The PDK used here is ASAP7 with modified .lib files: the timing, capacitance and power values were changed, while the .lef, .gds and wire RC files are unchanged. All results below are for the modified .lib, and differ from what the original PDK gives.

`src/rtl/ctrl_pipe_hazard_if.sv`:
```
// Decoder-to-pipeline control interface.
// Carries ID-stage control in and staged control/hazard selects out.
interface ctrl_pipe_hazard_if #(
    parameter int RA_W = 5
);
    logic            id_valid;
    logic [12:0]     id_ctrl;
    logic [RA_W-1:0] id_rs;
    logic [RA_W-1:0] id_rt;
    logic [RA_W-1:0] id_rd;
    logic            ex_zero;

    logic [12:0]     ex_ctrl;
    logic [12:0]     mem_ctrl;
    logic [12:0]     wb_ctrl;
    logic [RA_W-1:0] ex_rs;
    logic [RA_W-1:0] ex_rt;
    logic [RA_W-1:0] ex_dst;
    logic [RA_W-1:0] mem_dst;
    logic [RA_W-1:0] wb_dst;
    logic            pc_write;
    logic            ifid_write;
    logic            if_flush;
    logic [1:0]      pc_sel;
    logic [1:0]      fwd_a;
    logic [1:0]      fwd_b;

    modport master (
        output id_valid, id_ctrl, id_rs, id_rt, id_rd, ex_zero,
        input  ex_ctrl, mem_ctrl, wb_ctrl, ex_rs, ex_rt,
        input  ex_dst, mem_dst, wb_dst,
        input  pc_write, ifid_write, if_flush, pc_sel, fwd_a, fwd_b
    );

    modport slave (
        input  id_valid, id_ctrl, id_rs, id_rt, id_rd, ex_zero,
        output ex_ctrl, mem_ctrl, wb_ctrl, ex_rs, ex_rt,
        output ex_dst, mem_dst, wb_dst,
        output pc_write, ifid_write, if_flush, pc_sel, fwd_a, fwd_b
    );
endinterface

```
`src/rtl/ctrl_pipe_hazard.sv`:
```
// Control pipeline ID/EX, EX/MEM, MEM/WB with destination resolution,
// load-use stall, branch/jump redirect and EX operand forwarding.
module ctrl_pipe_hazard #(
    parameter int RA_W     = 5,
    parameter int LINK_REG = 31
) (
    input logic               clk,
    input logic               reset,
    ctrl_pipe_hazard_if.slave bus
);
    // ctrl = {RegDst[1:0],MemtoReg[1:0],ALUOp[1:0],Jump,Branch,
    //         MemRead,MemWrite,ALUSrc,RegWrite,sign_or_zero}
    localparam logic [12:0]     BUBBLE = 13'h0001;
    localparam logic [RA_W-1:0] LINK   = RA_W'(LINK_REG);
    localparam int B_JUMP   = 6;
    localparam int B_BRANCH = 5;
    localparam int B_MEMRD  = 4;
    localparam int B_REGWR  = 1;

    logic            ex_valid, mem_valid, wb_valid;
    logic [12:0]     ex_ctrl, mem_ctrl, wb_ctrl;
    logic [RA_W-1:0] ex_dst, mem_dst, wb_dst;
    logic [RA_W-1:0] ex_rs, ex_rt;
    logic [RA_W-1:0] id_dst;
    logic            load_use, taken, stall, jump;
    logic            mem_wr, wb_wr;
    logic [1:0]      pc_sel, fwd_a, fwd_b;

    // Resolve the write register of the ID instruction
    always_comb begin
        id_dst = '0;
        unique case (bus.id_ctrl[12:11])
            2'b00:   id_dst = bus.id_rt;
            2'b01:   id_dst = bus.id_rd;
            2'b10:   id_dst = LINK;
            default: id_dst = '0;
        endcase
    end

    assign load_use = ex_valid && ex_ctrl[B_MEMRD] && (ex_dst != '0)
                   && bus.id_valid
                   && ((ex_dst == bus.id_rs) || (ex_dst == bus.id_rt));
    assign taken = ex_valid && ex_ctrl[B_BRANCH] && bus.ex_zero;
    // A taken branch squashes the ID instruction, so its hazard is moot
    assign stall = load_use && !taken;
    assign jump  = bus.id_valid && bus.id_ctrl[B_JUMP] && !load_use && !taken;

    assign mem_wr = mem_valid && mem_ctrl[B_REGWR] && (mem_dst != '0);
    assign wb_wr  = wb_valid && wb_ctrl[B_REGWR] && (wb_dst != '0);

    // Redirect select: taken branch outranks jump
    always_comb begin
        pc_sel = 2'b00;
        unique case (1'b1)
            taken:   pc_sel = 2'b10;
            jump:    pc_sel = 2'b01;
            default: pc_sel = 2'b00;
        endcase
    end

    // Forwarding: youngest producer (EX/MEM) wins over MEM/WB
    always_comb begin
        fwd_a = 2'b00;
        fwd_b = 2'b00;
        if (mem_wr && (mem_dst == ex_rs))
            fwd_a = 2'b10;
        else if (wb_wr && (wb_dst == ex_rs))
            fwd_a = 2'b01;
        if (mem_wr && (mem_dst == ex_rt))
            fwd_b = 2'b10;
        else if (wb_wr && (wb_dst == ex_rt))
            fwd_b = 2'b01;
    end

    // Advance ID->EX, inserting a bubble on stall, redirect or invalid ID
    always_ff @(posedge clk or negedge reset) begin
        if (!reset) begin
            ex_valid <= 1'b0;
            ex_ctrl  <= BUBBLE;
            ex_dst   <= '0;
            ex_rs    <= '0;
            ex_rt    <= '0;
        end else if (taken || stall || !bus.id_valid) begin
            ex_valid <= 1'b0;
            ex_ctrl  <= BUBBLE;
            ex_dst   <= '0;
            ex_rs    <= '0;
            ex_rt    <= '0;
        end else begin
            ex_valid <= 1'b1;
            ex_ctrl  <= bus.id_ctrl;
            ex_dst   <= id_dst;
            ex_rs    <= bus.id_rs;
            ex_rt    <= bus.id_rt;
        end
    end

    // Advance EX->MEM->WB unconditionally
    always_ff @(posedge clk or negedge reset) begin
        if (!reset) begin
            mem_valid <= 1'b0;
            mem_ctrl  <= BUBBLE;
            mem_dst   <= '0;
            wb_valid  <= 1'b0;
            wb_ctrl   <= BUBBLE;
            wb_dst    <= '0;
        end else begin
            mem_valid <= ex_valid;
            mem_ctrl  <= ex_ctrl;
            mem_dst   <= ex_dst;
            wb_valid  <= mem_valid;
            wb_ctrl   <= mem_ctrl;
            wb_dst    <= mem_dst;
        end
    end

    assign bus.ex_ctrl    = ex_ctrl;
    assign bus.mem_ctrl   = mem_ctrl;
    assign bus.wb_ctrl    = wb_ctrl;
    assign bus.ex_rs      = ex_rs;
    assign bus.ex_rt      = ex_rt;
    assign bus.ex_dst     = ex_dst;
    assign bus.mem_dst    = mem_dst;
    assign bus.wb_dst     = wb_dst;
    assign bus.pc_write   = !stall;
    assign bus.ifid_write = !stall;
    assign bus.if_flush   = taken || jump;
    assign bus.pc_sel     = pc_sel;
    assign bus.fwd_a      = fwd_a;
    assign bus.fwd_b      = fwd_b;
endmodule

```
`src/flat_wrapper.sv`:
```
// flat-port wrapper written by rule: the top's interface ports become plain ports
module ctrl_pipe_hazard_flat 
#(
    parameter int RA_W     = 5,
    parameter int LINK_REG = 31
)
  (clk, reset, bus_id_valid, bus_id_ctrl, bus_id_rs, bus_id_rt, bus_id_rd, bus_ex_zero, bus_ex_ctrl, bus_mem_ctrl, bus_wb_ctrl, bus_ex_rs, bus_ex_rt, bus_ex_dst, bus_mem_dst, bus_wb_dst, bus_pc_write, bus_ifid_write, bus_if_flush, bus_pc_sel, bus_fwd_a, bus_fwd_b);
  ctrl_pipe_hazard_if #(.RA_W(RA_W)) bus_i ();
  input logic clk;
  input logic reset;
  input wire logic [$bits(bus_i.id_valid)-1:0] bus_id_valid;
  input wire logic [$bits(bus_i.id_ctrl)-1:0] bus_id_ctrl;
  input wire logic [$bits(bus_i.id_rs)-1:0] bus_id_rs;
  input wire logic [$bits(bus_i.id_rt)-1:0] bus_id_rt;
  input wire logic [$bits(bus_i.id_rd)-1:0] bus_id_rd;
  input wire logic [$bits(bus_i.ex_zero)-1:0] bus_ex_zero;
  output wire logic [$bits(bus_i.ex_ctrl)-1:0] bus_ex_ctrl;
  output wire logic [$bits(bus_i.mem_ctrl)-1:0] bus_mem_ctrl;
  output wire logic [$bits(bus_i.wb_ctrl)-1:0] bus_wb_ctrl;
  output wire logic [$bits(bus_i.ex_rs)-1:0] bus_ex_rs;
  output wire logic [$bits(bus_i.ex_rt)-1:0] bus_ex_rt;
  output wire logic [$bits(bus_i.ex_dst)-1:0] bus_ex_dst;
  output wire logic [$bits(bus_i.mem_dst)-1:0] bus_mem_dst;
  output wire logic [$bits(bus_i.wb_dst)-1:0] bus_wb_dst;
  output wire logic [$bits(bus_i.pc_write)-1:0] bus_pc_write;
  output wire logic [$bits(bus_i.ifid_write)-1:0] bus_ifid_write;
  output wire logic [$bits(bus_i.if_flush)-1:0] bus_if_flush;
  output wire logic [$bits(bus_i.pc_sel)-1:0] bus_pc_sel;
  output wire logic [$bits(bus_i.fwd_a)-1:0] bus_fwd_a;
  output wire logic [$bits(bus_i.fwd_b)-1:0] bus_fwd_b;
  assign bus_i.id_valid = bus_id_valid;
  assign bus_i.id_ctrl = bus_id_ctrl;
  assign bus_i.id_rs = bus_id_rs;
  assign bus_i.id_rt = bus_id_rt;
  assign bus_i.id_rd = bus_id_rd;
  assign bus_i.ex_zero = bus_ex_zero;
  assign bus_ex_ctrl = bus_i.ex_ctrl;
  assign bus_mem_ctrl = bus_i.mem_ctrl;
  assign bus_wb_ctrl = bus_i.wb_ctrl;
  assign bus_ex_rs = bus_i.ex_rs;
  assign bus_ex_rt = bus_i.ex_rt;
  assign bus_ex_dst = bus_i.ex_dst;
  assign bus_mem_dst = bus_i.mem_dst;
  assign bus_wb_dst = bus_i.wb_dst;
  assign bus_pc_write = bus_i.pc_write;
  assign bus_ifid_write = bus_i.ifid_write;
  assign bus_if_flush = bus_i.if_flush;
  assign bus_pc_sel = bus_i.pc_sel;
  assign bus_fwd_a = bus_i.fwd_a;
  assign bus_fwd_b = bus_i.fwd_b;
  ctrl_pipe_hazard #(.RA_W(RA_W), .LINK_REG(LINK_REG)) u_core (.clk(clk), .reset(reset), .bus(bus_i));
endmodule
```
`config.mk`:
```
export PLATFORM = asap7
export DESIGN_NAME = ctrl_pipe_hazard_flat
export DESIGN_NICKNAME = d
export VERILOG_FILES = /design/src/rtl/ctrl_pipe_hazard_if.sv /design/src/rtl/ctrl_pipe_hazard.sv /design/src/flat_wrapper.sv
export SDC_FILE = /design/constraint.sdc
export NUM_CORES = 1
export LEC_CHECK = 0
export BC_NLDM_LIB_FILES = /design/modified/asap7sc7p5t_AO_RVT_FF_nldm_211120.lib /design/modified/asap7sc7p5t_INVBUF_RVT_FF_nldm_220122.lib /design/modified/asap7sc7p5t_OA_RVT_FF_nldm_211120.lib /design/modified/asap7sc7p5t_SIMPLE_RVT_FF_nldm_211120.lib /design/modified/asap7sc7p5t_SEQ_RVT_FF_nldm_220123.lib
export BUFFER_PORTS_ARGS = -buffer_cell BUFx2_ASAP7_75t_R
export CAP_MARGIN = 25
export CORE_ASPECT_RATIO = 0.7
export CORE_MARGIN = 2.5
export CORE_UTILIZATION = 30
export CORNER = BC
export DETAILED_ROUTE_END_ITERATION = 6
export MAX_ROUTING_LAYER = M5
export PLACE_DENSITY = 0.52
export SYNTH_ARGS = -nofsm -noshare
export SYNTH_HDL_FRONTEND = slang
export SYNTH_SLANG_ARGS = --single-unit
```
`constraint.sdc`:
```
# times in ps, capacitances in fF
create_clock -name clk -period 125 [get_ports clk]
set_input_delay 12.5 -clock clk [delete_from_list [all_inputs] [get_ports clk]]
set_output_delay 12.5 -clock clk [all_outputs]
set_load 1 [all_outputs]
```
`asap7_excerpts/config.mk`:
```
# Some lines of asap7/config.mk
# A value set with ?= is a default, which the design's own settings replace.
export DONT_USE_CELLS          = *x1p*_ASAP7* *xp*_ASAP7*
export DONT_USE_CELLS          += SDF* ICG*
export IO_PLACER_H             ?= M4
export IO_PLACER_V             ?= M5
export MIN_ROUTING_LAYER       ?= M2
export MIN_CLK_ROUTING_LAYER   ?= M4
export MAX_ROUTING_LAYER       ?= M7
```
`asap7_excerpts/tech.lef`:
```
# Some lines of asap7/lef/asap7_tech_1x_201209.lef
LAYER M1
  TYPE ROUTING ;
  DIRECTION VERTICAL ;
  PITCH 0.036 ;
  WIDTH 0.018 ;
END M1
LAYER M2
  TYPE ROUTING ;
  DIRECTION HORIZONTAL ;
  WIDTH 0.018 ;
  PITCH 0.045 0.036 ;
END M2
LAYER M3
  TYPE ROUTING ;
  DIRECTION VERTICAL ;
  PITCH 0.036 ;
  WIDTH 0.018 ;
END M3
LAYER M4
  TYPE ROUTING ;
  DIRECTION HORIZONTAL ;
  PITCH 0.048 ;
  WIDTH 0.024 ;
END M4
LAYER M5
  TYPE ROUTING ;
  DIRECTION VERTICAL ;
  PITCH 0.048 ;
  WIDTH 0.024 ;
END M5
LAYER M6
  TYPE ROUTING ;
  DIRECTION HORIZONTAL ;
  PITCH 0.064 ;
  WIDTH 0.032 ;
END M6
LAYER M7
  TYPE ROUTING ;
  DIRECTION VERTICAL ;
  PITCH 0.064 ;
  WIDTH 0.032 ;
  TYPE ROUTING ;
  DIRECTION VERTICAL ;
END M7
# Some lines of asap7/lef/asap7sc7p5t_28_R_1x_220121a.lef
SITE asap7sc7p5t
  CLASS CORE ;
  SIZE 0.054 BY 0.270 ;
END asap7sc7p5t
```
`asap7_excerpts/setRC.tcl`:
```
# Some lines of asap7/setRC.tcl
# Resistance in kohm and capacitance in fF, per um of wire. Final timing uses extracted values instead.
set_layer_rc -layer M2 -resistance 4.62311E-02 -capacitance 1.84542E-01
set_layer_rc -layer M3 -resistance 3.63251E-02 -capacitance 1.53955E-01
set_layer_rc -layer M4 -resistance 2.03083E-02 -capacitance 1.89434E-01
set_layer_rc -layer M5 -resistance 1.93005E-02 -capacitance 1.71593E-01
set_layer_rc -layer M6 -resistance 1.18619E-02 -capacitance 1.76146E-01
set_layer_rc -layer M7 -resistance 1.25311E-02 -capacitance 1.47030E-01
set_wire_rc -signal -resistance 3.23151E-02 -capacitance 1.73323E-01
set_wire_rc -clock -resistance 5.13971E-02 -capacitance 1.44549E-01
```
`asap7_excerpts/modified/cells.lib`:
```
/* Modified .lib (not the original ASAP7 values) */
/* Excerpt of the modified library that the flow read. Cells: for some kinds of gate, the type with
   the most instances after synthesis (run 1). It also covers part of the worst setup path after
   synthesis (run 1). Some of that path's arcs have their delay table, with only the index points
   near the path's slews and loads. Where several tables fit an arc's edges, the slowest sets its
   delay; tables that set no delay on this path are left out. The other tables are samples, cut to
   their first index points. All files have the units and conditions of the first. Everything else
   is left out. */
/* /design/modified/asap7sc7p5t_AO_RVT_FF_nldm_211120.lib (modified) */
library (asap7sc7p5t_AO_RVT_FF_nldm_211120) {
  delay_model : table_lookup;
  capacitive_load_unit (1,ff);
  leakage_power_unit : "1pW";
  time_unit : "1ps";
  voltage_unit : "1V";
  input_threshold_pct_fall : 50;
  input_threshold_pct_rise : 50;
  nom_voltage : 0.77;
  output_threshold_pct_fall : 50;
  output_threshold_pct_rise : 50;
  slew_lower_threshold_pct_fall : 10;
  slew_lower_threshold_pct_rise : 10;
  slew_upper_threshold_pct_fall : 90;
  slew_upper_threshold_pct_rise : 90;
  lu_table_template (delay_template_7x7_x1) {
    variable_1 : input_net_transition;
    variable_2 : total_output_net_capacitance;
  }
  cell (AO21x1_ASAP7_75t_R) {
    area : 0.08748;
    pin (Y) {
      direction : output;
      function : "(A1 * A2) + (B)";
      timing () {
        related_pin : "B";
        timing_sense : positive_unate;
        timing_type : combinational;
        when : "(!A1 * A2)";
        cell_fall (delay_template_7x7_x1) {
          index_1 ("5, 10");
          index_2 ("1.44, 2.88");
          values ( \
            "14.2502, 17.3979", \
            "15.1769, 18.3153" \
          );
        }
      }
    }
    pin (A1) {
      direction : input;
      capacitance : 0.465006;
      rise_capacitance : 0.465006;
      fall_capacitance : 0.458698;
    }
    pin (A2) {
      direction : input;
      capacitance : 0.47563;
      rise_capacitance : 0.47563;
      fall_capacitance : 0.475501;
    }
    pin (B) {
      direction : input;
      capacitance : 0.475847;
      rise_capacitance : 0.470113;
      fall_capacitance : 0.475847;
    }
  }
  cell (AOI211x1_ASAP7_75t_R) {
    area : 0.17496;
    leakage_power () {
      value : 126.977;
    }
    pin (Y) {
      direction : output;
      function : "(!A1 * !B * !C) + (!A2 * !B * !C)";
    }
    pin (A1) {
      direction : input;
      capacitance : 0.686827;
      rise_capacitance : 0.680325;
      fall_capacitance : 0.686827;
    }
    pin (A2) {
      direction : input;
      capacitance : 0.74775;
      rise_capacitance : 0.73589;
      fall_capacitance : 0.74775;
    }
    pin (B) {
      direction : input;
      capacitance : 0.731305;
      rise_capacitance : 0.719071;
      fall_capacitance : 0.731305;
    }
    pin (C) {
      direction : input;
      capacitance : 0.79476;
      rise_capacitance : 0.79476;
      fall_capacitance : 0.793523;
    }
  }
}
/* /design/modified/asap7sc7p5t_INVBUF_RVT_FF_nldm_220122.lib (modified) */
library (asap7sc7p5t_INVBUF_RVT_FF_nldm_211120) {
  lu_table_template (delay_template_7x7_x1) {
    variable_1 : input_net_transition;
    variable_2 : total_output_net_capacitance;
  }
  power_lut_template (power_template_7x7_x1) {
    variable_1 : input_transition_time;
    variable_2 : total_output_net_capacitance;
  }
  cell (BUFx2_ASAP7_75t_R) {
    area : 0.0729;
    leakage_power () {
      value : 203.53;
    }
    pin (Y) {
      direction : output;
      function : "A";
      timing () {
        related_pin : "A";
        timing_sense : positive_unate;
        timing_type : combinational;
        cell_fall (delay_template_7x7_x1) {
          index_1 ("5, 10, 20");
          index_2 ("1.44, 2.88, 5.76, 11.52");
          values ( \
            "7.0994, 8.27092, 10.2931, 13.9724", \
            "7.96749, 9.1399, 11.1466, 14.8247", \
            "9.62406, 10.8011, 12.8092, 16.465" \
          );
        }
      }
    }
    pin (A) {
      direction : input;
      capacitance : 0.41547;
      rise_capacitance : 0.41547;
      fall_capacitance : 0.415228;
    }
  }
  cell (INVx1_ASAP7_75t_R) {
    area : 0.04374;
    leakage_power () {
      value : 58.0568;
    }
    pin (Y) {
      direction : output;
      function : "!A";
      timing () {
        related_pin : "A";
        timing_sense : negative_unate;
        timing_type : combinational;
        cell_rise (delay_template_7x7_x1) {
          index_1 ("5, 10");
          index_2 ("0.72, 1.44, 2.88");
          values ( \
            "2.57403, 3.55277, 5.4693", \
            "3.30653, 4.38621, 6.2941" \
          );
        }
      }
      internal_power () {
        related_pin : "A";
        rise_power (power_template_7x7_x1) {
          index_1 ("5, 10");
          index_2 ("0.72, 1.44");
          values ( \
            "0.156114, 0.160783", \
            "0.150311, 0.153121" \
          );
        }
      }
    }
    pin (A) {
      direction : input;
      capacitance : 0.717902;
      rise_capacitance : 0.717862;
      fall_capacitance : 0.717902;
    }
  }
}
/* /design/modified/asap7sc7p5t_OA_RVT_FF_nldm_211120.lib (modified) */
library (asap7sc7p5t_OA_RVT_FF_nldm_211120) {
  lu_table_template (delay_template_7x7_x1) {
    variable_1 : input_net_transition;
    variable_2 : total_output_net_capacitance;
  }
  cell (OA211x2_ASAP7_75t_R) {
    area : 0.11664;
    leakage_power () {
      value : 236.22;
    }
    pin (Y) {
      direction : output;
      function : "(A1 * B * C) + (A2 * B * C)";
      timing () {
        related_pin : "A1";
        timing_sense : positive_unate;
        timing_type : combinational;
        cell_rise (delay_template_7x7_x1) {
          index_1 ("5, 10");
          index_2 ("1.44, 2.88, 5.76");
          values ( \
            "17.4231, 20.0191, 24.3068", \
            "18.7008, 21.2108, 25.5191" \
          );
        }
      }
    }
    pin (A1) {
      direction : input;
      capacitance : 0.589871;
      rise_capacitance : 0.584937;
      fall_capacitance : 0.589871;
    }
    pin (A2) {
      direction : input;
      capacitance : 0.621757;
      rise_capacitance : 0.621373;
      fall_capacitance : 0.621757;
    }
    pin (B) {
      direction : input;
      capacitance : 0.476349;
      rise_capacitance : 0.476349;
      fall_capacitance : 0.469017;
    }
    pin (C) {
      direction : input;
      capacitance : 0.487514;
      rise_capacitance : 0.487514;
      fall_capacitance : 0.478665;
    }
  }
}
/* /design/modified/asap7sc7p5t_SIMPLE_RVT_FF_nldm_211120.lib (modified) */
library (asap7sc7p5t_SIMPLE_RVT_FF_nldm_250407) {
  lu_table_template (delay_template_7x7) {
    variable_1 : input_net_transition;
    variable_2 : total_output_net_capacitance;
  }
  power_lut_template (power_template_7x7) {
    variable_1 : input_transition_time;
    variable_2 : total_output_net_capacitance;
  }
  cell (AND3x1_ASAP7_75t_R) {
    area : 0.08748;
    cell_leakage_power : 143.151;
    leakage_power () {
      value : 143.151;
    }
    pin (Y) {
      direction : output;
      function : "(A * B * C)";
    }
    pin (A) {
      direction : input;
      capacitance : 0.470392;
      rise_capacitance : 0.469744;
      fall_capacitance : 0.470392;
    }
    pin (B) {
      direction : input;
      capacitance : 0.440962;
      rise_capacitance : 0.440962;
      fall_capacitance : 0.432919;
    }
    pin (C) {
      direction : input;
      capacitance : 0.4647;
      rise_capacitance : 0.4647;
      fall_capacitance : 0.456104;
    }
  }
  cell (AND5x1_ASAP7_75t_R) {
    area : 0.11664;
    pin (Y) {
      direction : output;
      function : "(A * B * C * D * E)";
      timing () {
        related_pin : "E";
        timing_sense : positive_unate;
        timing_type : combinational;
        cell_fall (delay_template_7x7) {
          index_1 ("10, 20");
          index_2 ("5.76, 11.52, 23.04");
          values ( \
            "26.6889, 38.4314, 61.6646", \
            "29.6492, 41.38, 64.6336" \
          );
        }
      }
    }
    pin (A) {
      direction : input;
      capacitance : 0.407362;
      rise_capacitance : 0.406018;
      fall_capacitance : 0.407362;
    }
    pin (B) {
      direction : input;
      capacitance : 0.375148;
      rise_capacitance : 0.375148;
      fall_capacitance : 0.367854;
    }
    pin (C) {
      direction : input;
      capacitance : 0.374131;
      rise_capacitance : 0.374131;
      fall_capacitance : 0.366186;
    }
    pin (D) {
      direction : input;
      capacitance : 0.373899;
      rise_capacitance : 0.373899;
      fall_capacitance : 0.365519;
    }
    pin (E) {
      direction : input;
      capacitance : 0.403492;
      rise_capacitance : 0.403492;
      fall_capacitance : 0.394486;
    }
  }
  cell (NAND2x1_ASAP7_75t_R) {
    area : 0.08748;
    cell_leakage_power : 124.869;
    leakage_power () {
      value : 124.869;
    }
    pin (Y) {
      direction : output;
      function : "(!A) + (!B)";
      timing () {
        related_pin : "A";
        timing_sense : negative_unate;
        timing_type : combinational;
        cell_rise (delay_template_7x7) {
          index_1 ("5, 10");
          index_2 ("0.72, 1.44");
          values ( \
            "4.65296, 5.85432", \
            "5.63639, 6.84492" \
          );
        }
      }
    }
    pin (A) {
      direction : input;
      capacitance : 0.917133;
      rise_capacitance : 0.917133;
      fall_capacitance : 0.888513;
    }
    pin (B) {
      direction : input;
      capacitance : 0.918467;
      rise_capacitance : 0.917099;
      fall_capacitance : 0.918467;
    }
  }
  cell (NOR2x1_ASAP7_75t_R) {
    area : 0.08748;
    cell_leakage_power : 55.9649;
    leakage_power () {
      value : 55.9649;
    }
    pin (Y) {
      direction : output;
      function : "(!A * !B)";
      timing () {
        related_pin : "A";
        timing_sense : negative_unate;
        timing_type : combinational;
        cell_rise (delay_template_7x7) {
          index_1 ("5, 10");
          index_2 ("0.72, 1.44");
          values ( \
            "6.0407, 7.72253", \
            "7.12574, 8.86125" \
          );
        }
      }
    }
    pin (A) {
      direction : input;
      capacitance : 0.99139;
      rise_capacitance : 0.958003;
      fall_capacitance : 0.99139;
    }
    pin (B) {
      direction : input;
      capacitance : 1.00481;
      rise_capacitance : 1.00481;
      fall_capacitance : 1.00303;
    }
  }
  cell (OR4x1_ASAP7_75t_R) {
    area : 0.10206;
    pin (Y) {
      direction : output;
      function : "(A) + (B) + (C) + (D)";
      timing () {
        related_pin : "D";
        timing_sense : positive_unate;
        timing_type : combinational;
        cell_fall (delay_template_7x7) {
          index_1 ("5, 10, 20");
          index_2 ("0.72, 1.44");
          values ( \
            "19.6176, 21.8334", \
            "20.2297, 22.444", \
            "21.3895, 23.6098" \
          );
        }
      }
    }
    pin (A) {
      direction : input;
      capacitance : 0.617514;
      rise_capacitance : 0.617514;
      fall_capacitance : 0.616057;
    }
    pin (B) {
      direction : input;
      capacitance : 0.576826;
      rise_capacitance : 0.566015;
      fall_capacitance : 0.576826;
    }
    pin (C) {
      direction : input;
      capacitance : 0.575594;
      rise_capacitance : 0.563686;
      fall_capacitance : 0.575594;
    }
    pin (D) {
      direction : input;
      capacitance : 0.592616;
      rise_capacitance : 0.57967;
      fall_capacitance : 0.592616;
    }
  }
  cell (OR5x1_ASAP7_75t_R) {
    area : 0.11664;
    cell_leakage_power : 99.223;
    leakage_power () {
      value : 99.223;
    }
    pin (Y) {
      direction : output;
      function : "(A) + (B) + (C) + (D) + (E)";
    }
    pin (A) {
      direction : input;
      capacitance : 0.5333;
      rise_capacitance : 0.5333;
      fall_capacitance : 0.53151;
    }
    pin (B) {
      direction : input;
      capacitance : 0.491129;
      rise_capacitance : 0.480419;
      fall_capacitance : 0.491129;
    }
    pin (C) {
      direction : input;
      capacitance : 0.489246;
      rise_capacitance : 0.478015;
      fall_capacitance : 0.489246;
    }
    pin (D) {
      direction : input;
      capacitance : 0.489627;
      rise_capacitance : 0.477525;
      fall_capacitance : 0.489627;
    }
    pin (E) {
      direction : input;
      capacitance : 0.52795;
      rise_capacitance : 0.515077;
      fall_capacitance : 0.52795;
    }
  }
  cell (TIEHIx1_ASAP7_75t_R) {
    area : 0.04374;
    cell_leakage_power : 2.21401;
    leakage_power () {
      value : 2.21401;
    }
    pin (H) {
      direction : output;
      function : "1";
    }
  }
  cell (XNOR2x2_ASAP7_75t_R) {
    area : 0.16038;
    cell_leakage_power : 416.786;
    leakage_power () {
      value : 416.786;
    }
    pin (Y) {
      direction : output;
      function : "(A * B) + (!A * !B)";
      timing () {
        related_pin : "A";
        timing_sense : non_unate;
        timing_type : combinational;
        cell_rise (delay_template_7x7) {
          index_1 ("5, 10");
          index_2 ("1.44, 2.88, 5.76");
          values ( \
            "14.9294, 16.5619, 19.4929", \
            "15.7613, 17.3977, 20.3257" \
          );
        }
      }
      internal_power () {
        related_pin : "B";
        rise_power (power_template_7x7) {
          index_1 ("5, 10, 20");
          index_2 ("1.44, 2.88, 5.76");
          values ( \
            "1.16595, 1.18435, 1.19996", \
            "1.15481, 1.17211, 1.18868", \
            "1.14806, 1.1657, 1.18243" \
          );
        }
      }
    }
    pin (A) {
      direction : input;
      capacitance : 0.85497;
      rise_capacitance : 0.849906;
      fall_capacitance : 0.85497;
    }
    pin (B) {
      direction : input;
      capacitance : 0.801329;
      rise_capacitance : 0.801329;
      fall_capacitance : 0.725391;
    }
  }
}
/* /design/modified/asap7sc7p5t_SEQ_RVT_FF_nldm_220123.lib (modified) */
library (asap7sc7p5t_SEQ_RVT_FF_nldm_220123) {
  lu_table_template (delay_template_7x7) {
    variable_1 : input_net_transition;
    variable_2 : total_output_net_capacitance;
  }
  power_lut_template (passive_power_template_7x1) {
    variable_1 : input_transition_time;
  }
  cell (DFFASRHQNx1_ASAP7_75t_R) {
    area : 0.37908;
    leakage_power () {
      value : 348.928;
    }
    pin (QN) {
      direction : output;
      function : "IQN";
      timing () {
        related_pin : "CLK";
        timing_sense : non_unate;
        timing_type : rising_edge;
        cell_fall (delay_template_7x7) {
          index_1 ("5, 10");
          index_2 ("2.88, 5.76, 11.52");
          values ( \
            "26.6513, 32.1422, 40.9976", \
            "27.5279, 33.0172, 41.8723" \
          );
        }
      }
    }
    pin (CLK) {
      direction : input;
      capacitance : 0.523278;
      rise_capacitance : 0.523278;
      fall_capacitance : 0.523076;
      internal_power () {
        when : "(!D * !RESETN * !SETN * !QN)";
        rise_power (passive_power_template_7x1) {
          index_1 ("5, 10");
          values ( \
            "0.43485, 0.428558" \
          );
        }
      }
    }
    pin (D) {
      direction : input;
      capacitance : 0.648366;
      rise_capacitance : 0.648366;
      fall_capacitance : 0.645331;
    }
    pin (RESETN) {
      direction : input;
      capacitance : 0.835025;
      rise_capacitance : 0.835025;
      fall_capacitance : 0.832315;
    }
    pin (SETN) {
      direction : input;
      capacitance : 1.21104;
      rise_capacitance : 1.20859;
      fall_capacitance : 1.21104;
    }
    ff (IQN,IQNN) {
      clear : "!SETN";
      clocked_on : "CLK";
      next_state : "!D";
      preset : "!RESETN";
    }
  }
}
```
Results with the modified .lib:
; ---- Word level (Yosys, flattened, before mapping)
; Index checks and enable logic that the tools add are counted.
[classes]
reduce_logical = 30
eq_ne = 8
muxes = 11
[ops]
columns = cell, n
row1 = 5-bit == test, 6
row2 = 1-bit logical AND, 18
row3 = 5-bit two-way mux, 3
row4 = 5-bit case mux with 3 select lines, 1
row5 = 5-bit nonzero test, 3
row6 = 13-bit two-way mux, 1
row7 = 1-bit logical NOT, 4
row8 = 1-bit logical OR, 4
row9 = 2-bit two-way mux, 2
row10 = 2-bit case mux with 2 select lines, 1
row11 = 1-bit two-way mux, 3
row12 = 2-bit by 1-bit == test with 1-bit output (second input constant), 1
row13 = 2-bit == test (second input constant), 1
row14 = 2-bit logical NOT, 1
[totals]
wordCells = 60
regBits = 67
inputBits = 32

; ---- Logic depth before layout (Yosys ltp)
; Gate-level depths: netlist (run 1).
[depth]
ltp_word = 8
ltp_mapped = 6
depth_no_buf = 4

; ---- Least setup slack after synthesis (run 1)
; OpenSTA, ideal clock, no wires.
[synth_timing]
path_type = reg-to-output
from = register u_core.ex_dst[0], in the netlist u_core.bus.ex_dst[0]
to = output port bus_pc_write
stages_incl_launch_ff = 7
slack_ps = 1.5
t_arrival_ps = 111.0
n_path_buf = 2
path_cell_list = DFFASRHQNx1 AND5x1 OR4x1 AO21x1 BUFx2 OR2x2 BUFx2
[synth_between]
elab_chain_cells = 6
elab_cells_between_ends = 9
classes_between = eq/ne: 2 / reduce/logical: 7
[synth_rtl]
columns = item, line
row1 = "start, declared", ctrl_pipe_hazard.sv:22  ; logic [RA_W-1:0] ex_dst, mem_dst, wb_dst;
row2 = "start signal, assigned", ctrl_pipe_hazard.sv:92  ; ex_dst <= id_dst;
row3 = 5-bit nonzero test, ctrl_pipe_hazard.sv:40  ; assign load_use = ex_valid && ex_ctrl[B_MEMRD] && (ex_dst != '0)
row4 = 1-bit logical AND, ctrl_pipe_hazard.sv:40
row5 = 1-bit logical AND, ctrl_pipe_hazard.sv:41  ; && bus.id_valid
row6 = 1-bit logical AND *, ctrl_pipe_hazard.sv:42  ; && ((ex_dst == bus.id_rs) || (ex_dst == bus.id_rt));
row7 = 1-bit logical AND *, ctrl_pipe_hazard.sv:45  ; assign stall = load_use && !taken;
row8 = 1-bit logical NOT *, n/a
row9 = "end, declared", flat_wrapper.sv:25  ; output wire logic [$bits(bus_i.pc_write)-1:0] bus_pc_write;
; Every way passes the cells marked *; elsewhere a longest branch is shown, timed or not.

; ---- Worst setup path in the final report (run 1)
[layout_timing]
from = register u_core.ex_dst[4], in the netlist u_core.bus.ex_dst[4]
to = output port bus_if_flush
[layout_between]
elab_chain_cells = 8
elab_cells_between_ends = 11
classes_between = eq/ne: 2 / reduce/logical: 9
[layout_rtl]
columns = item, line
row1 = 5-bit nonzero test, ctrl_pipe_hazard.sv:40
row2 = 1-bit logical AND, ctrl_pipe_hazard.sv:40
row3 = 1-bit logical AND, ctrl_pipe_hazard.sv:41
row4 = 1-bit logical AND *, ctrl_pipe_hazard.sv:42
row5 = 1-bit logical NOT *, ctrl_pipe_hazard.sv:46  ; assign jump = bus.id_valid && bus.id_ctrl[B_JUMP] && !load_use && !taken;
row6 = 1-bit logical AND * (2 in series), ctrl_pipe_hazard.sv:46
row7 = 1-bit logical OR *, ctrl_pipe_hazard.sv:127  ; assign bus.if_flush = taken || jump;
row8 = "end, declared", flat_wrapper.sv:27  ; output wire logic [$bits(bus_i.if_flush)-1:0] bus_if_flush;
; Marks and branches as above.

; ---- Cells and area after synthesis (run 1), for the excerpt's cell types
[synth_cells_by_type]
columns = lib_cell, n, total_area_um2
row1 = INVx1, 73, 3.193
row2 = DFFASRHQNx1, 67, 25.398
row3 = AND3x1, 26, 2.274
row4 = XNOR2x2, 19, 3.047
row5 = BUFx2, 7, 0.510
row6 = AND5x1, 5, 0.583
row7 = OA211x2, 5, 0.583
row8 = OR5x1, 3, 0.350
row9 = NAND2x1, 2, 0.175
row10 = NOR2x1, 2, 0.175
row11 = AOI211x1, 1, 0.175
row12 = OR4x1, 1, 0.102
row13 = AO21x1, 1, 0.087
row14 = TIEHIx1, 1, 0.044
row15 = types not in the excerpt (11), 28, 3.601
row16 = total, 241, 40.299

; ---- Cell delays on the worst setup path before layout (run 1)
; OpenSTA, ideal clock, no wires.
[synth_launch]
path_type = reg-to-output
launch_clk_at_ps = 0.0
[synth_path_arcs]
columns = lib_cell, pins, edge_in_out, input_transition_ps, output_load_fF, arc_delay_ps
row1 = DFFASRHQNx1, CLK -> QN, rise -> fall, 0.0, 3.80, 27.5
row2 = AND5x1, E -> Y, fall -> fall, 17.8, 0.59, 18.5
row3 = OR4x1, D -> Y, fall -> fall, 5.5, 0.48, 18.9
row4 = AO21x1, B -> Y, fall -> fall, 6.6, 1.76, 15.3
row5 = BUFx2, A -> Y, fall -> fall, 10.0, 5.10, 10.7
row6 = OR2x2, B -> Y, fall -> fall, 8.3, 1.42, 13.2
row7 = BUFx2, A -> Y, fall -> fall, 6.1, 1.00, 6.9
[synth_path_end]
t_arrival_ps = 111.0
t_required_ps = 112.5
slack_ps = 1.5

Results with the modified .lib:
==> out/results.ini, run 1 <==
[sta]
period_share_pct = 116.1
slew_viol_final = 0
achievable-frequency_ghz = 6.889
rsz0062_at_grt = yes
layout_min_cycle_time_ps = 145.2
finalHoldViolations = 0
tightest_slew_ps = 71.15
totalNegativeSetupSlack_ps = -79.66
setup_viol = 9
final.setup_skew_ps = 1.218
setup_ws_ps = -20.17
slew-limit-headroom_pct = 77.76

[placed_design]
placement.io_buffers = 104
placed_area_sq_um = 53.20
routabilityCongestion = 0.5956
post-dp-hpwl_um = 868.6
post-place-ws_ps = 1.895

[setup_path]
critPathKind = reg2out
rr_worst_depth = 6
worst_ep_arrival_time_ps = 133
start_kind = flop
critPathCaptureType = output pin
reg2reg_slack_ps = -2
crit_fanout = 4
worst-endpoint-required_ps = 113

[floorplanning]
fp.dieArea_sq_um = 277.0
rows = 35
ios = 105
fp.coreArea_sq_um = 130.1
start_util_pct = 30.97
floorplan.die.width_um = 18.85
die_height_um = 14.70

[yosys]
ys_ff_latch = 67
netlist_instances = 241
synth_seq_area_share_pct = 63.02
synth-main-ff-cell = DFFASRHQNx1_ASAP7_75t_R
synthesis.area_sq_um = 40.30
post-synth-top-area-fraction_pct = 63.02
syn_avg_cell_area_sq_um = 0.1672
ys.warnings.count = 1
synth.lib_cells_used.distinct = 25
post_synthesis_async_set_or_reset_flop_share_pct = 100.0
netlist_top_cells_area = DFFASRHQNx1_ASAP7_75t_R (63%), INVx1_ASAP7_75t_R (7.9%), XNOR2x2_ASAP7_75t_R (7.6%)
synth_area_leader_cell = DFFASRHQNx1_ASAP7_75t_R

[cells_and_area]
final_nets = 500
final_cell_area_sq_um = 58.82
multiInputGateArea_sq_um = 11.24
area.sequential_sq_um = 25.40
antenna_cells = 0
area_growth_pct = 45.95
drive_gt1_share_pct = 45.01
filler_cell_count = 707

[power_and_ir_drop]
internal_power_mw = 1.502
clockPowerShare_pct = 37.5
p_comb_share_pct = 19.0
power.share.switching_pct = 22.34
vdd_drop_max_mv = 10.81
psw_uw = 432.1
p_leak_nw = 62.81
power.density_nw_per_um2 = 32880
power.share.sequential_pct = 43.5

[run_status]
status = finished with violations
violated_checks = setup timing

[flow_run]
cap_viol_max_count = 0

[drt]
routed_m2_length_um = 368
drc = 0
routed-wl-m3_um = 474
totalWireLength_um = 1030
postRouteAntennaNets = 0
m4_wirelength_um = 103
first_pass_iteration_count_of_the_detailed_router = 2
drt_iter0_drc = 40
drt-wirelength-per-cell_um = 1.904
via_per_instance_ratio = 5.255
number_of_vias_in_the_routed_layout = 2843

[hold_path]
timing.hold.worst.class = in2reg
worstHoldPathCells = 2

[clock_tree]
cts_inserted_buffers = 9
clockRootBuffer = BUFx4_ASAP7_75t_R
clk_path_buf_depth = 2
skew_pair_late_insertion_delay_ps = 22
tritoncts = done
cts.sink_count = 67
path_clk_slew_ps = 8
cts_max_level = 3

[global_routing]
gr-usage-all-layers_pct = 5.947
grt_start_max_net_pins = 32
grt_pass1_vias = 2711
grt-ovfl-total = 0
first_pass_grt_wire_length_um = 1561

==> power by group through the flow <==
stage               clock network, mW  logic (mW)  registers (mW)
finish                          0.725       0.368           0.841
global route                    0.762       0.390           0.844
CTS                             0.738       0.361           0.843
detailed placement                  0       0.315           0.858
global placement                    0       0.313           0.857
floorplan                           0       0.174           0.853
==> stage by stage <==
step | utilization [%] | std cells | power (mW) | hold slack, ps
6_report | 45.20 | 541 | 1.934 | 1.396
4_1_cts | 44.61 | 533 | 1.942 | 0.3029
5_1_grt | 45.20 | 541 | 1.996 | 0.4556
2_1_floorplan | - | 307 | 1.027 | -2.201
3_3_place_gp | 40.89 | 483 | 1.170 | 17.20
3_5_place_dp | 40.89 | 483 | 1.173 | 17.30
==> placed cells by master, fill, tap and decap left out, types with 2 or more instances in the layout <==
cell type	instances
BUFx3_ASAP7_75t_R	33
DFFASRHQNx1_ASAP7_75t_R	67
OR5x1_ASAP7_75t_R	3
OA211x2_ASAP7_75t_R	5
AND4x1_ASAP7_75t_R	2
BUFx12_ASAP7_75t_R	3
NOR2x1_ASAP7_75t_R	2
OA21x2_ASAP7_75t_R	5
TIEHIx1_ASAP7_75t_R	67
XOR2x2_ASAP7_75t_R	5
XNOR2x1_ASAP7_75t_R	6
XNOR2x2_ASAP7_75t_R	19
NAND2x1_ASAP7_75t_R	2
INVx1_ASAP7_75t_R	73
BUFx2_ASAP7_75t_R	121
OR3x1_ASAP7_75t_R	2
AND5x1_ASAP7_75t_R	4
AND3x1_ASAP7_75t_R	26
BUFx4_ASAP7_75t_R	9
AND2x2_ASAP7_75t_R	3
BUFx6f_ASAP7_75t_R	3
==> cells by family after synthesis <==
kind of cell / synth area share [%]
compound gates: 4.016
xor+xnor: 12.16
buf+inv: 9.407
flops: 63.02
other cells: 0.1085
simple gates: 11.29
==> Yosys cell counts (all sizes together), types with 2 or more instances <==
library cell  count
INV              73
DFFASRHQN        67
AND3             26
XNOR2            25
BUF               8
AND5              5
OA211             5
OA21              5
XOR2              5
AND2              3
OR5               3
AND4              2
NAND2             2
NOR2              2
OR3               2
==> flip-flops by register name, summed over array words and instances (netlist names) <==
signal and count:
u_core.wb_valid 1, u_core.bus.ex_rs 5, u_core.ex_valid 1, u_core.bus.ex_dst 5, u_core.bus.ex_rt 5, u_core.bus.wb_dst 5, u_core.bus.mem_ctrl 13, u_core.bus.ex_ctrl 13
u_core.bus.mem_dst 5, u_core.bus.wb_ctrl 13, u_core.mem_valid 1
==> path summary, 6_finish.rpt <==
check	endpoint	startpoint
max in group asynchronous	u_core.bus.ex_rt[0]	reset
worst min-delay path	u_core.bus.ex_ctrl[12]	bus_id_ctrl[12]
worst min register to register	u_core.bus.wb_ctrl[9]	u_core.bus.mem_ctrl[9]
worst max-delay path	bus_if_flush	u_core.bus.ex_dst[4]
worst max register to register	u_core.bus.ex_dst[0]	u_core.bus.ex_dst[4]
min in group asynchronous	u_core.bus.mem_ctrl[3]	reset
==> area by class of cell <==
cell class                 instances  area share, %
timing repair buffer             158          20.85
clock buffer                      12          2.752
multi-input combinational         92          19.11
sequential                        67          43.18
tie                               67          4.983
inverter                          73          5.429
clock inverter                     2         0.2231
tap                               70          3.471
==> critical path: stages, from the launching register on <==
cell and delay (ps):
DFFASRHQNx1_ASAP7_75t_R 27, XNOR2x2_ASAP7_75t_R 18, OR5x1_ASAP7_75t_R 21, AO21x1_ASAP7_75t_R 14, AO33x2_ASAP7_75t_R 22, BUFx3_ASAP7_75t_R 7
==> what timing repair did <==
item / 4_1_cts / 5_1_grt
endpoints found under the setup margin: 6 / 21
pin swaps: 12 / 8
hold buffers: 23 / 1
setup buffers: 13 / 8
endpoints found under the hold margin: 22 / 2
resized for setup: 8 / 3
==> metal layers <==
metal,global-route usage (%),vias up,share of wire (%)
M1,-,1100,-
M2,8.611,1520,36
M3,8.888,150,46
M4,2.817,73,10
M5,2.141,0,8.2
M6,-,0,0
M7,-,-,0
(Power assumes the default switching activity.)
==> inputs of run 2 (changes only) <==
--- a/config.mk
+++ b/config.mk
@@ -15,6 +15,7 @@
 export DETAILED_ROUTE_END_ITERATION = 6
 export MAX_ROUTING_LAYER = M5
 export PLACE_DENSITY = 0.52
+export RECOVER_POWER = 100
 export SYNTH_ARGS = -nofsm -noshare
 export SYNTH_HDL_FRONTEND = slang
 export SYNTH_SLANG_ARGS = --single-unit
Results with the modified .lib:
==> out/results.ini, run 2 (synthesis results as in run 1) <==
[run_status]
status = finished with violations
violated_checks = setup timing

[drt]
totalWireLength_um = 1030
number_of_vias_in_the_routed_layout = 2798
m4_wirelength_um = 103
via_per_instance_ratio = 5.172
first_pass_iteration_count_of_the_detailed_router = 3
postRouteAntennaNets = 0
drt-wirelength-per-cell_um = 1.904
routed-wl-m3_um = 472
drt_iter0_drc = 34
drc = 0
routed_m2_length_um = 369

[sta]
slew-limit-headroom_pct = 78.15
period_share_pct = 115.2
rsz0062_at_grt = yes
finalHoldViolations = 0
setup_ws_ps = -18.94
tightest_slew_ps = 69.90
layout_min_cycle_time_ps = 143.9
achievable-frequency_ghz = 6.947
totalNegativeSetupSlack_ps = -99.11
slew_viol_final = 0
setup_viol = 19
fin_worst_hold_slack_ps = 1.348
final.setup_skew_ps = 1.362

[clock_tree]
cts.sink_count = 67
skew_pair_late_insertion_delay_ps = 22
clockRootBuffer = BUFx4_ASAP7_75t_R
clk_path_buf_depth = 2
path_clk_slew_ps = 8
cts_inserted_buffers = 9
tritoncts = done
cts_max_level = 3

[power_and_ir_drop]
p_comb_share_pct = 18.7
vdd_drop_max_mv = 10.66
power.share.switching_pct = 22.41
psw_uw = 431.3
clockPowerShare_pct = 37.6
power.share.sequential_pct = 43.7
post-layout-total-power_mw = 1.925
internal_power_mw = 1.494
p_leak_nw = 60.65
power.density_nw_per_um2 = 32970

[floorplanning]
start_util_pct = 30.97
fp.dieArea_sq_um = 277.0
die_height_um = 14.70
rows = 35
floorplan.die.width_um = 18.85
ios = 105
fp.coreArea_sq_um = 130.1

[setup_path]
reg2reg_slack_ps = -5
crit_fanout = 4
worst-endpoint-required_ps = 113
start_kind = flop
critPathKind = reg2out
critPathCaptureType = output pin
worst_ep_arrival_time_ps = 131

[cells_and_area]
final_core_util_pct = 44.86
drive_gt1_share_pct = 45.01
final_nets = 500
antenna_cells = 0
area_growth_pct = 44.86
final_cell_area_sq_um = 58.38
layout.cells.non_filler = 541
reg_top3 = u_core.bus.ex_ctrl x13, u_core.bus.mem_ctrl x13, u_core.bus.wb_ctrl x13
final_cell_mix = BUFx2_ASAP7_75t_R (139), INVx1_ASAP7_75t_R (73), DFFASRHQNx1_ASAP7_75t_R (67), TIEHIx1_ASAP7_75t_R (67), AND3x1_ASAP7_75t_R (26)
most_common_library_cell_in_the_layout_ignoring_fill_and_taps = BUFx2_ASAP7_75t_R

[placed_design]
routabilityCongestion = 0.5956
post-dp-hpwl_um = 868.6
dp_cells = 483
placed_area_sq_um = 53.20
placement.io_buffers = 104
post-place-ws_ps = 1.895

[global_routing]
grt_pass1_vias = 2711
gr-usage-all-layers_pct = 5.947
grt_start_max_net_pins = 32
first_pass_grt_wire_length_um = 1561
grt-ovfl-total = 0

[flow_run]
cap_viol_max_count = 0

[hold_path]
timing.hold.worst.class = in2reg

==> run 2: path summary, 6_finish.rpt <==
kind,cells after the start,start,endpoint
worst min register to register,1,u_core.bus.mem_ctrl[9],u_core.bus.wb_ctrl[9]
worst min-delay path,2,bus_id_ctrl[12],u_core.bus.ex_ctrl[12]
min in group asynchronous,2,reset,u_core.bus.mem_ctrl[3]
max in group asynchronous,3,reset,u_core.bus.ex_rt[0]
worst max-delay path,5,u_core.bus.ex_dst[4],bus_if_flush
worst max register to register,6,u_core.bus.ex_dst[4],u_core.bus.ex_dst[0]
==> run 2: critical path, stage by stage (launching register included) <==
cell	delay, ps
DFFASRHQNx1_ASAP7_75t_R	27
XNOR2x2_ASAP7_75t_R	18
OR5x1_ASAP7_75t_R	21
AO21x1_ASAP7_75t_R	14
AO33x2_ASAP7_75t_R	22
BUFx3_ASAP7_75t_R	7
==> run 2: routing by layer <==
layer,share of wire [%],vias up,track usage [%]
M7,0,-,-
M6,0,0,-
M5,8.1,0,2.141
M4,10,77,2.817
M3,46,142,8.888
M2,36,1478,8.611
M1,-,1101,-
==> run 2: repair_timing <==
action	in CTS	in global routing
setup buffers	13	8
gates resized for setup	8	3
hold buffers	23	1
hold endpoints to repair	22	2
setup endpoints to repair	6	21
cloned	0	0
pin swaps	12	8
==> run 2: power groups by stage <==
stage | sequential (mW) | clock, mW | combinational (mW)
6_report | 0.841 | 0.725 | 0.359
5_1_grt | 0.843 | 0.762 | 0.382
4_1_cts | 0.843 | 0.738 | 0.361
3_5_place_dp | 0.858 | 0 | 0.315
3_3_place_gp | 0.857 | 0 | 0.313
2_1_floorplan | 0.853 | 0 | 0.174
==> run 2: cell type report <==
type,count,area [sq um]
inverter,73,3.193
tie,67,2.931
timing repair buffer,158,11.82
fill,722,71.75
tap,70,2.041
sequential,67,25.40
clock buffer,12,1.618
clock inverter,2,0.1312
multi-input combinational,92,11.24
==> inputs of run 3 (changes only) <==
--- a/config.mk
+++ b/config.mk
@@ -5,6 +5,7 @@
 export SDC_FILE = /design/constraint.sdc
 export NUM_CORES = 1
 export LEC_CHECK = 0
+export ABC_AREA = 1
 export BC_NLDM_LIB_FILES = /design/modified/asap7sc7p5t_AO_RVT_FF_nldm_211120.lib /design/modified/asap7sc7p5t_INVBUF_RVT_FF_nldm_220122.lib /design/modified/asap7sc7p5t_OA_RVT_FF_nldm_211120.lib /design/modified/asap7sc7p5t_SIMPLE_RVT_FF_nldm_211120.lib /design/modified/asap7sc7p5t_SEQ_RVT_FF_nldm_220123.lib
 export BUFFER_PORTS_ARGS = -buffer_cell BUFx2_ASAP7_75t_R
 export CAP_MARGIN = 25
@@ -14,8 +15,9 @@
 export CORNER = BC
 export DETAILED_ROUTE_END_ITERATION = 6
 export MAX_ROUTING_LAYER = M5
-export PLACE_DENSITY = 0.52
+export PLACE_DENSITY = 0.51
 export RECOVER_POWER = 100
+export SKIP_CTS_REPAIR_TIMING = 1
 export SYNTH_ARGS = -nofsm -noshare
 export SYNTH_HDL_FRONTEND = slang
 export SYNTH_SLANG_ARGS = --single-unit
Results with the modified .lib:
==> out/results.ini, run 3 <==
[setup_path]
crit_path_end = bus_if_flush
worst-endpoint-required_ps = 113
crit-reg2reg-launch = u_core.bus.ex_dst[1]
worst_ep_arrival_time_ps = 108
start_kind = flop
rr_worst_depth = 7
rr_endpoint = u_core.bus.ex_rt[0]
critPathKind = reg2out
critPathCaptureType = output pin
crit_path_start = u_core.bus.ex_dst[1]
crit_fanout = 4
reg2reg_slack_ps = 15

[global_routing]
grt-ovfl-total = 0
grt_start_max_net_pins = 27
first_pass_grt_wire_length_um = 1554
globalRoutem2Util_pct = 8.317
m3_grt_util_pct = 7.464
gr-usage-all-layers_pct = 5.443
grt_pass1_vias = 2698
grt.busiest_layer = M2
globalRoutem4Util_pct = 2.927

[cells_and_area]
area.sequential_sq_um = 25.40
drive_gt1_share_pct = 41.19
final_nets = 549
reg_top3 = u_core.bus.ex_ctrl x13, u_core.bus.mem_ctrl x13, u_core.bus.wb_ctrl x13
antenna_cells = 0
most_common_library_cell_in_the_layout_ignoring_fill_and_taps = BUFx2_ASAP7_75t_R
area_growth_pct = 35.83
filler_cell_count = 799
layout.cells.non_filler = 596
final_cell_mix = BUFx2_ASAP7_75t_R (131), INVx1_ASAP7_75t_R (98), DFFASRHQNx1_ASAP7_75t_R (67), TIEHIx1_ASAP7_75t_R (67), NAND3x1_ASAP7_75t_R (36)
multiInputGateArea_sq_um = 14.87

[drt]
postRouteAntennaNets = 0
via_per_instance_ratio = 5.042
number_of_vias_in_the_routed_layout = 3005
totalWireLength_um = 1058
drc = 0
first_pass_iteration_count_of_the_detailed_router = 2
drt-wirelength-per-cell_um = 1.775
drt_iter0_drc = 61

[sta]
setup_viol = 0
period_share_pct = 96.76
final.setup_skew_ps = 1.581
slew_viol_final = 0
slew-limit-headroom_pct = 84.50
fin_worst_hold_slack_ps = 0.4250
totalNegativeSetupSlack_ps = 0
setup_ws_ps = 4.050
finalHoldViolations = 0
achievable-frequency_ghz = 8.268
rsz0062_at_grt = yes
layout_min_cycle_time_ps = 120.9
tightest_slew_ps = 49.61

[yosys]
synth_area_leader_cell = DFFASRHQNx1_ASAP7_75t_R
synth_seq_area_share_pct = 54.51
syn_avg_cell_area_sq_um = 0.1538
synth.lib_cells_used.distinct = 20
synthTopCellsByCount = INVx1_ASAP7_75t_R (99), DFFASRHQNx1_ASAP7_75t_R (67), NAND3x1_ASAP7_75t_R (36)
netlist_top_cells_area = DFFASRHQNx1_ASAP7_75t_R (55%), NAND3x1_ASAP7_75t_R (12%), INVx1_ASAP7_75t_R (9.3%)
post_synthesis_async_set_or_reset_flop_share_pct = 100.0
ys.warnings.count = 1
synth-main-ff-cell = DFFASRHQNx1_ASAP7_75t_R
synthMostInstantiatedCell = INVx1_ASAP7_75t_R
synthesis.area_sq_um = 46.60
post-synth-top-area-fraction_pct = 54.51
netlist_instances = 303
ys_ff_latch = 67

[power_and_ir_drop]
vdd_drop_max_mv = 9.070
power.density_nw_per_um2 = 31310
p_leak_nw = 62.03
post-layout-total-power_mw = 1.982

[clock_tree]
clockRootBuffer = BUFx4_ASAP7_75t_R
cts_inserted_buffers = 9
skew_pair_late_insertion_delay_ps = 23
cts_max_level = 3
clk_path_buf_depth = 2
cts.sink_count = 67
tritoncts = done
path_clk_slew_ps = 9

[placed_design]
post-place-ws_ps = 21.96
routabilityCongestion = 0.5731
placement.io_buffers = 104
dp_cells = 547
post-dp-hpwl_um = 894.1

[floorplanning]
fp.dieArea_sq_um = 306.9
ios = 105
floorplan.die.width_um = 19.90
fp.coreArea_sq_um = 148.4
die_height_um = 15.43
start_util_pct = 31.41
rows = 37

[flow_run]
cap_viol_max_count = 0

[run_status]
status = completed

[hold_path]
timing.hold.worst.class = in2async

==> run 3: where the power goes <==
group / leakage [nW] / switching (mW) / internal (mW) / total [mW]
registers: 13.6 / 0.0342 / 0.818 / 0.853
clock network: 3.25 / 0.291 / 0.427 / 0.717
logic: 45.2 / 0.181 / 0.231 / 0.412
total: 62.0 / 0.506 / 1.48 / 1.98
==> run 3: worst min-delay path by stage <==
stage / startpoint / slack (ps) / endpoint
final: reset / 0.4 / u_core.bus.mem_ctrl[6]
after global placement: u_core.bus.mem_ctrl[12] / 17 / u_core.bus.wb_ctrl[12]
after floorplan: reset / -2 / u_core.bus.ex_ctrl[0]
after CTS: bus_id_ctrl[0] / -7 / u_core.bus.ex_ctrl[0]
after detailed placement: u_core.bus.mem_ctrl[4] / 17 / u_core.bus.wb_ctrl[4]
after global routing: bus_id_ctrl[8] / 0.2 / u_core.bus.ex_ctrl[8]
==> run 3: cell families (layout without fill, tap and decap cells) <==
| logic type | Yosys count | after routing | synth area share [%] |
|---|---|---|---|
| AND/OR/NAND/NOR | 67 | 67 | 18.49 |
| AO/OA/AOI/OAI | 13 | 13 | 2.941 |
| flip-flops | 67 | 67 | 54.51 |
| XOR/XNOR | 30 | 30 | 10.33 |
| buffers and inverters | 125 | 278 | 13.64 |
| other | 1 | 67 | 0.09387 |
==> run 3: routing by layer <==
metal,share of wire [%],wire length [um]
M2,37,392
M3,46,483
M4,12,124
M7,0,0
M5,5.4,57
M6,0,0
==> run 3: per-stage QoR <==
step                util [%]  instance area, sq um
floorplan                  -                 49.48
CTS                    40.88                 60.65
finish                 42.66                 63.29
detailed placement     39.68                 58.86
global placement       39.68                 58.86
global route           42.66                 63.29
==> run 3: final cells by class <==
class	instances	share of cell area [%]
sequential	67	40.13
inverter	120	8.800
tie	67	4.630
timing repair buffer	142	16.70
tap	74	3.409
clock inverter	4	0.4607
multi-input combinational	110	23.50
clock buffer	12	2.373
==> run 3: worst max-delay path, stage by stage (launching register included) <==
cell and delay [ps]:
DFFASRHQNx1_ASAP7_75t_R 28, XOR2x2_ASAP7_75t_R 19, NAND2x1_ASAP7_75t_R 3, INVx1_ASAP7_75t_R 3, NAND3x1_ASAP7_75t_R 5, NAND2x2_ASAP7_75t_R 6
NAND2x2_ASAP7_75t_R 5, NAND2x2_ASAP7_75t_R 6, NAND2x1_ASAP7_75t_R 3, BUFx3_ASAP7_75t_R 6
